<file path="config.mk">
export PLATFORM = asap7
export DESIGN_NAME = pc_unit
export DESIGN_NICKNAME = d
export VERILOG_FILES = /design/src/rtl/pc_unit.sv
export SDC_FILE = /design/constraint.sdc
export NUM_CORES = 1
export LEC_CHECK = 0
export BUFFER_PORTS_ARGS = -buffer_cell BUFx2_ASAP7_75t_R
export CORE_MARGIN = 1
export CORE_UTILIZATION = 35
export CORNER = TC
export DETAILED_ROUTE_END_ITERATION = 7
export GPL_TIMING_DRIVEN = 0
export PLACE_DENSITY = 0.54
export SYNTH_ARGS = -nofsm -noshare
export SYNTH_HDL_FRONTEND = slang
export SYNTH_SLANG_ARGS = --single-unit
</file>
<file path="constraint.sdc">
# times in ps, capacitances in fF
create_clock -name clock -period 520 [get_ports clock]
set_clock_uncertainty 5 [all_clocks]
set_input_delay 26 -clock clock [delete_from_list [all_inputs] [get_ports clock]]
set_output_delay 26 -clock clock [all_outputs]
set_load 3 [all_outputs]
</file>
<file path="src/rtl/pc_unit.sv">
// ---------------------------------------------------------------------------
// pc_unit
//
// Configurable-width program-counter unit. Each rising edge it picks the
// next PC from sequential, branch, JAL, JALR or MRET flow. It also handles
// stall, trap entry with a saved EPC, misaligned-target exceptions, fetch
// redirect signalling and a retired-instruction counter.
//
// Ports:
//   clock       in   rising-edge clock
//   reset       in   synchronous, active-high reset
//   stall       in   hold PC, EPC and counter this cycle (trap still wins)
//   func[2:0]   in   000 seq, 001 branch, 010 jal, 011 jalr, 100 mret,
//                    101-111 behave as seq
//   taken       in   branch outcome, only meaningful when func = branch
//   imm         in   sign-extended immediate
//   rs1_val     in   rs1 operand, used by jalr
//   trap        in   take a trap this cycle
//   pcout       out  current PC (registered)
//   pc_plus4    out  pcout + 4 (combinational link value)
//   epc         out  saved exception PC (registered)
//   misaligned  out  one-cycle pulse after a misaligned jump target
//   redirect    out  high in the cycle after any non-sequential PC load
//   instret     out  retired-instruction count (wraps)
//
// Interface timing: every control input is sampled on the rising edge.
// There is no handshake. The new PC, and the redirect/misaligned flags
// that describe it, are all visible together one cycle after the inputs.
// ---------------------------------------------------------------------------
module pc_unit #(
    parameter int              XLEN         = 32,
    parameter logic [XLEN-1:0] RESET_VECTOR = '0,
    parameter logic [XLEN-1:0] TRAP_VECTOR  = 32'h100,
    parameter int              CNT_W        = 64
) (
    input  logic             clock,
    input  logic             reset,
    input  logic             stall,
    input  logic [2:0]       func,
    input  logic             taken,
    input  logic [XLEN-1:0]  imm,
    input  logic [XLEN-1:0]  rs1_val,
    input  logic             trap,
    output logic [XLEN-1:0]  pcout,
    output logic [XLEN-1:0]  pc_plus4,
    output logic [XLEN-1:0]  epc,
    output logic             misaligned,
    output logic             redirect,
    output logic [CNT_W-1:0] instret
);

    localparam logic [2:0] FUNC_SEQ    = 3'b000;
    localparam logic [2:0] FUNC_BRANCH = 3'b001;
    localparam logic [2:0] FUNC_JAL    = 3'b010;
    localparam logic [2:0] FUNC_JALR   = 3'b011;
    localparam logic [2:0] FUNC_MRET   = 3'b100;

    logic [XLEN-1:0] pc_q;
    logic [XLEN-1:0] epc_q;
    logic            misaligned_q;
    logic            redirect_q;
    logic [CNT_W-1:0] instret_q;

    logic [XLEN-1:0] target;
    logic [XLEN-1:0] jalr_sum;
    logic            is_jump;
    logic            needs_align_chk;
    logic            bad_target;

    assign pc_plus4 = pc_q + XLEN'(4);

    // Target selection. is_jump marks every non-sequential load (it drives
    // redirect). needs_align_chk is limited to the computed targets: MRET
    // returns to epc, which is taken as-is.
    always_comb begin
        target          = pc_plus4;
        jalr_sum        = rs1_val + imm;
        is_jump         = 1'b0;
        needs_align_chk = 1'b0;
        case (func)
            FUNC_BRANCH: begin
                if (taken) begin
                    target          = pc_q + imm;
                    is_jump         = 1'b1;
                    needs_align_chk = 1'b1;
                end
            end
            FUNC_JAL: begin
                target          = pc_q + imm;
                is_jump         = 1'b1;
                needs_align_chk = 1'b1;
            end
            FUNC_JALR: begin
                target          = {jalr_sum[XLEN-1:1], 1'b0};
                is_jump         = 1'b1;
                needs_align_chk = 1'b1;
            end
            FUNC_MRET: begin
                target  = epc_q;
                is_jump = 1'b1;
            end
            FUNC_SEQ: ;
            default: ;   // reserved codes fall through as sequential
        endcase
        // Bit 0 is either cleared (jalr) or an even immediate is assumed,
        // so only bit 1 decides 4-byte alignment.
        bad_target = needs_align_chk & target[1];
    end

    always_ff @(posedge clock) begin
        if (reset) begin
            pc_q         <= RESET_VECTOR;
            epc_q        <= '0;
            misaligned_q <= 1'b0;
            redirect_q   <= 1'b0;
            instret_q    <= '0;
        end else if (trap) begin
            epc_q        <= pc_q;
            pc_q         <= TRAP_VECTOR;
            misaligned_q <= 1'b0;
            redirect_q   <= 1'b1;
        end else if (stall) begin
            misaligned_q <= 1'b0;
            redirect_q   <= 1'b0;
        end else if (bad_target) begin
            // Misaligned target: the jump does not retire, so it is not counted.
            epc_q        <= pc_q;
            pc_q         <= TRAP_VECTOR;
            misaligned_q <= 1'b1;
            redirect_q   <= 1'b1;
        end else begin
            pc_q         <= target;
            misaligned_q <= 1'b0;
            redirect_q   <= is_jump;
            instret_q    <= instret_q + CNT_W'(1);
        end
    end

    assign pcout      = pc_q;
    assign epc        = epc_q;
    assign misaligned = misaligned_q;
    assign redirect   = redirect_q;
    assign instret    = instret_q;

endmodule

</file>
# After elaboration in Yosys (flattened, before gate mapping)

Cells that the tools add are included.

Add/subtract/negate cells: 4
Bitwise gates (word level): 4
Equality and inequality tests: 5
Reduce and logical (&&, ||, !) cells: 7
Muxes and demuxes: 15

Operator list:

| operator              | number |
|---|---|
| $mux 32               | 5 |
| $pmux 32 s4           | 1 |
| $add 32x32->32        | 2 |
| $add 64x1->64 const B | 1 |
| $add 32x3->32 const B | 1 |
| $mux 9                | 2 |
| $eq 3x2->1 const B    | 2 |
| $reduce_or 3->1       | 2 |
| $mux 1                | 5 |
| $pmux 1 s2            | 2 |
| $reduce_or 2->1       | 2 |
| $eq 3x1->1 const B    | 1 |
| $eq 3x3->1 const B    | 1 |
| $not 1->1             | 3 |
| $reduce_and 3->1      | 1 |
| $ne 2x1->1 const B    | 1 |
| $reduce_and 2->1      | 1 |
| $reduce_bool 2->1     | 1 |
| $and 1x1->1           | 1 |

Output and inout bits: 162
Bits of input ports: 72
Bits in registers: 130

# Logic depth before layout (Yosys ltp)

Depth after elaboration: 7
Depth in mapped cells: 14
Gate-level depth less buffers: 12

# Least setup slack after synthesis

Ideal clock, no wire load.

Kind: register to register
Start: reg pc_q[0], in the netlist pcout[0]
End: reg instret_q[34], in the netlist instret[34]
Slack: -54.0 ps
Path buffers: 2
Clock period less this slack: 574.0 ps
Stages on the path, launching flop included: 15
Arrival: 562.2 ps
Path through: DFFHQNx1 > INVx1 > AND2x2 > FAx1 > INVx1 > OA211x2 > OA21x2 > OR5x1 > BUFx3 > OR4x1 > BUFx6f > OR4x1 > OR3x2 > OR5x1 > OA211x2

Longest elaborated chain between the ends: 6
Elaborated cells between the ends (all ways): 7

RTL lines:

| item                                                   | line       | text |
|---|---|---|
| start, declared                                        | 58         | `logic [XLEN-1:0] pc_q;` |
| start signal, assigned                                 | 132        | `pc_q <= target;` |
| $add 32x3->32 / $add 32x32->32 (equally long branches) | 70, 83, 89 |  |
| $mux 32                                                | 82         | `if (taken) begin` |
| $pmux 32 s4 (*)                                        | 80         | `case (func)` |
| $and 1x1->1 (*)                                        | 107        | `bad_target = needs_align_chk & target[1];` |
| $not 1->1 (no line) (*)                                | n/a        |  |
| $reduce_and 3->1 (no line) (*)                         | n/a        |  |
| end signal, assigned                                   | 135        | `instret_q <= instret_q + CNT_W'(1);` |
| end, declared                                          | 62         | `logic [CNT_W-1:0] instret_q;` |

Every way passes the cells marked *; elsewhere a longest branch is shown, timed or not.
A chain may end at the register's enable or synchronous reset.

# Final worst setup path

Start: reg pc_q[2], in the netlist pcout[2]
End: out pc_plus4[31]

Longest elaborated chain between the ends: 1

RTL lines:

| item          | line | text |
|---|---|---|
| $add 32x3->32 | 70   | `assign pc_plus4 = pc_q + XLEN'(4);` |
| end, declared | 45   | `output logic [XLEN-1:0] pc_plus4,` |

No other way between the ends.

==> flow_metrics.py <==
metrics = {
    "status": {
        "status": "finished, final reports clean",
    },
    "synth": {
        "seq_area_frac_synth_pct": 21.7,
        "syn_avg_cell_area_um2": 0.120,
        "yosys.area.top_type": "DFFHQNx1",
        "synth-main-ff-cell": "DFFHQNx1",
        "ys_types": 39,
        "netlist_area_um2": 175,
        "synth_top_area_share_pct": 21.7,
        "yosys-top-cells-count": "INVx1, AND2x2, DFFHQNx1",
        "syn_inst": 1463,
        "synth_compound_area_share_pct": 28.8,
        "synthTopCellsByArea": "DFFHQNx1, XNOR2x2, AND2x2",
        "synth-async-reset-ratio_pct": 0,
        "yosys.area_share.simple_pct": 25.2,
        "ys_seq_elements": 130,
        "synth_nets": 1537,
        "yosys.area_share.adder_pct": 3.01,
        "synth-xor-area-share_pct": 13.2,
        "synth.most_common_cell": "INVx1",
        "yosys_warnings": 1,
        "synth_comb_area_leader": "compound AO/OA/AOI/OAI gates",
    },
    "critical_path": {
        "worstReg2RegEnd": "instret[35]",
        "criticalPathCategory": "flop to output pin",
        "cp-end-kind": "output pin",
        "cp_common_cell": "OR5x1",
        "crit_required_ps": 489,
        "worst_r2r_startpoint": "pcout[0]",
        "worstSetupStartpointType": "flop",
        "critPathSlowestCell": "DFFHQNx1",
        "worstSetupEndpoint": "pc_plus4[31]",
        "worstPathMaxFanout": 7,
        "reg2reg_setup_slack_ps": 14,
        "critical_path.cell_chain": "BUFx6f -> OR5x1 -> OR5x1 -> BUFx3 -> OR3x2 -> OR5x1 -> OR3x1 -> XNOR2x2 -> BUFx2",
        "cp.arrival_ps": 476,
        "ff2ff_path_depth": 14,
        "critical-path-max-stage-delay_ps": 56,
        "startpoint": "pcout[2]",
    },
    "timing": {
        "tns_ps": 0,
        "fin_crit_sh_pct": 97.5,
        "finalSetupViolations": 0,
        "rsz0062_at_grt": "yes",
        "slew_headroom_pct": 73.0,
        "drv_slew": 0,
        "fin_crit_ps": 507,
        "timing.fmax_ghz": 1.97,
        "fin_hold_ws_ps": 11.3,
        "hold_viol_final": 0,
        "worstMarginPinSlew_ps": 86.4,
    },
    "clocking": {
        "cts_tree": "done",
        "cts-buffers-inserted": 17,
        "cts.sinks": 130,
        "h-tree-depth": 4,
        "cts_root_buf": "BUFx8",
        "worstSkewPairLatency_ps": 84,
        "clk_pin_slew_ps": 15,
        "clock_path_buffers": 2,
    },
    "place": {
        "gp_congestion": 0.607,
        "hpwl_mm": 4.59,
        "io_buffer_count": 208,
    },
    "run": {
        "drv_cap": 0,
    },
    "power": {
        "p_total_mw": 1.02,
        "vdd_drop_max_mv": 2.81,
        "pwr_density_cell_mw_per_mm2": 4950,
        "static-leakage-power_nw": 197,
    },
    "drt": {
        "viasPerCell": 8.11,
        "dr.pass1.iters": 4,
        "drtIter0Drc": 344,
        "wl_m4_um": 501,
        "wl_m2_mm": 2.33,
        "avgRoutedWirePerCell_um": 3.03,
        "drc": 0,
        "drt-total-wl_mm": 5.75,
        "wl_m3_mm": 2.74,
        "vias": 15387,
        "drt.antenna.violating_nets": 0,
    },
    "worst_hold_path": {
        "hold_path.class": "input pin to flop",
    },
    "cells_and_area": {
        "areaGrowthSynthToFinish_pct": 17.7,
        "fillers": 2622,
        "drive_gt1_share_pct": 51.9,
        "fin_nets": 1794,
        "final_util_pct": 41.7,
        "antenna_cells": 0,
    },
    "global_route": {
        "track_usage_pct": 11.4,
        "grt_pass1_vias": 13614,
        "grt_max_degree": 17,
        "grt_remaining_overflow": 0,
        "grt_pass1_wl_mm": 8.20,
    },
    "die": {
        "die_h_um": 24.4,
        "rows": 82,
        "fp.dieW_um": 24.4,
        "start_util_pct": 35.4,
        "die_area_um2": 593,
        "ios": 234,
        "core_um2": 494,
    },
}
==> routing by layer <==
| layer | global-route usage (%) | part of all wire [%] | up-vias |
|---|---|---|---|
| M7 | 0 | 0 | - |
| M1 | - | - | 5706 |
| M3 | 23.0 | 48 | 974 |
| M2 | 26.8 | 41 | 8531 |
| M6 | 0 | 0 | 0 |
| M5 | 2.60 | 3.0 | 0 |
| M4 | 3.07 | 8.7 | 176 |
==> kinds of logic after synthesis <==
logic type | after synthesis
XOR/XNOR | 144
adder cells (fa/ha/maj) | 39
AND/OR/NAND/NOR | 484
AO/OA/AOI/OAI | 407
buffers and inverters | 259
flip-flops | 130
==> through the flow <==
step	setup slack, ps	area, µm²	instances
2_1_floorplan	-35.6	175	1463
3_3_place_gp	-65.3	195	1835
3_5_place_dp	-66.1	195	1835
6_report	12.9	206	1897
5_1_grt	-0.780	206	1897
4_1_cts	-7.05	205	1886
==> what timing repair did <==
action / CTS / global route
setup buffers: 13 / 13
pin swaps: 9 / 10
hold buffers: 6 / 0
gates resized for setup: 7 / 2
endpoints found under the setup margin: 13 / 11
hold endpoints to repair: 6 / 0
==> state kept, by name, summed over array words and instances (netlist names) <==
register	cells
pcout	32
redirect	1
instret	64
epc	32
misaligned	1
==> critical path, delay by kind of cell (launching register included) <==
family / cells / cell delay [ps]
buf+inv: 3 / 77
xor+xnor: 1 / 33
simple gates: 5 / 229
flops: 1 / 56
==> cells in the final DEF (no fill, tap or decap), types with 28 or more instances in the layout <==
master and n:
NAND2x1 75, OR3x1 53, AO21x1 84, INVx1 164, XOR2x2 57, OR4x1 38
AO221x1 42, DFFHQNx1 130, XNOR2x2 87, OAI21x1 29, NOR2x1 28, OA211x2 77
AND2x2 136, MAJx2 37, OR2x2 45, BUFx2 302, OA21x2 51, AND3x1 61
==> how the worst min path moves through the flow <==
stage	from	end	slack, ps	cells past startpoint
after floorplan	reset	instret[20]	42	2
after global placement	reset	instret[20]	51	2
after detailed placement	reset	instret[20]	53	2
after CTS	reset	instret[18]	11	5
after global routing	reset	instret[18]	10	5
final	reset	instret[18]	11	5
==> where the power goes <==
part	total, mW	leakage (nW)	switching (mW)	internal, mW
clock	0.432	11.3	0.168	0.264
sequential	0.310	28.7	0.00309	0.307
combinational	0.278	157	0.144	0.133
==> cell type report <==
| cell class | instances | area, µm² | share of cell area [%] |
|---|---|---|---|
| multi-input combinational | 1074 | 123 | 59.7 |
| tap | 164 | 4.78 | 2.32 |
| inverter | 166 | 7.29 | 3.54 |
| clock inverter | 12 | 2.19 | 1.06 |
| buffer | 91 | 6.79 | 3.30 |
| clock buffer | 20 | 6.07 | 2.95 |
| timing repair buffer | 240 | 17.9 | 8.68 |
| sequential | 130 | 37.9 | 18.4 |
(Power assumes the default switching activity.)
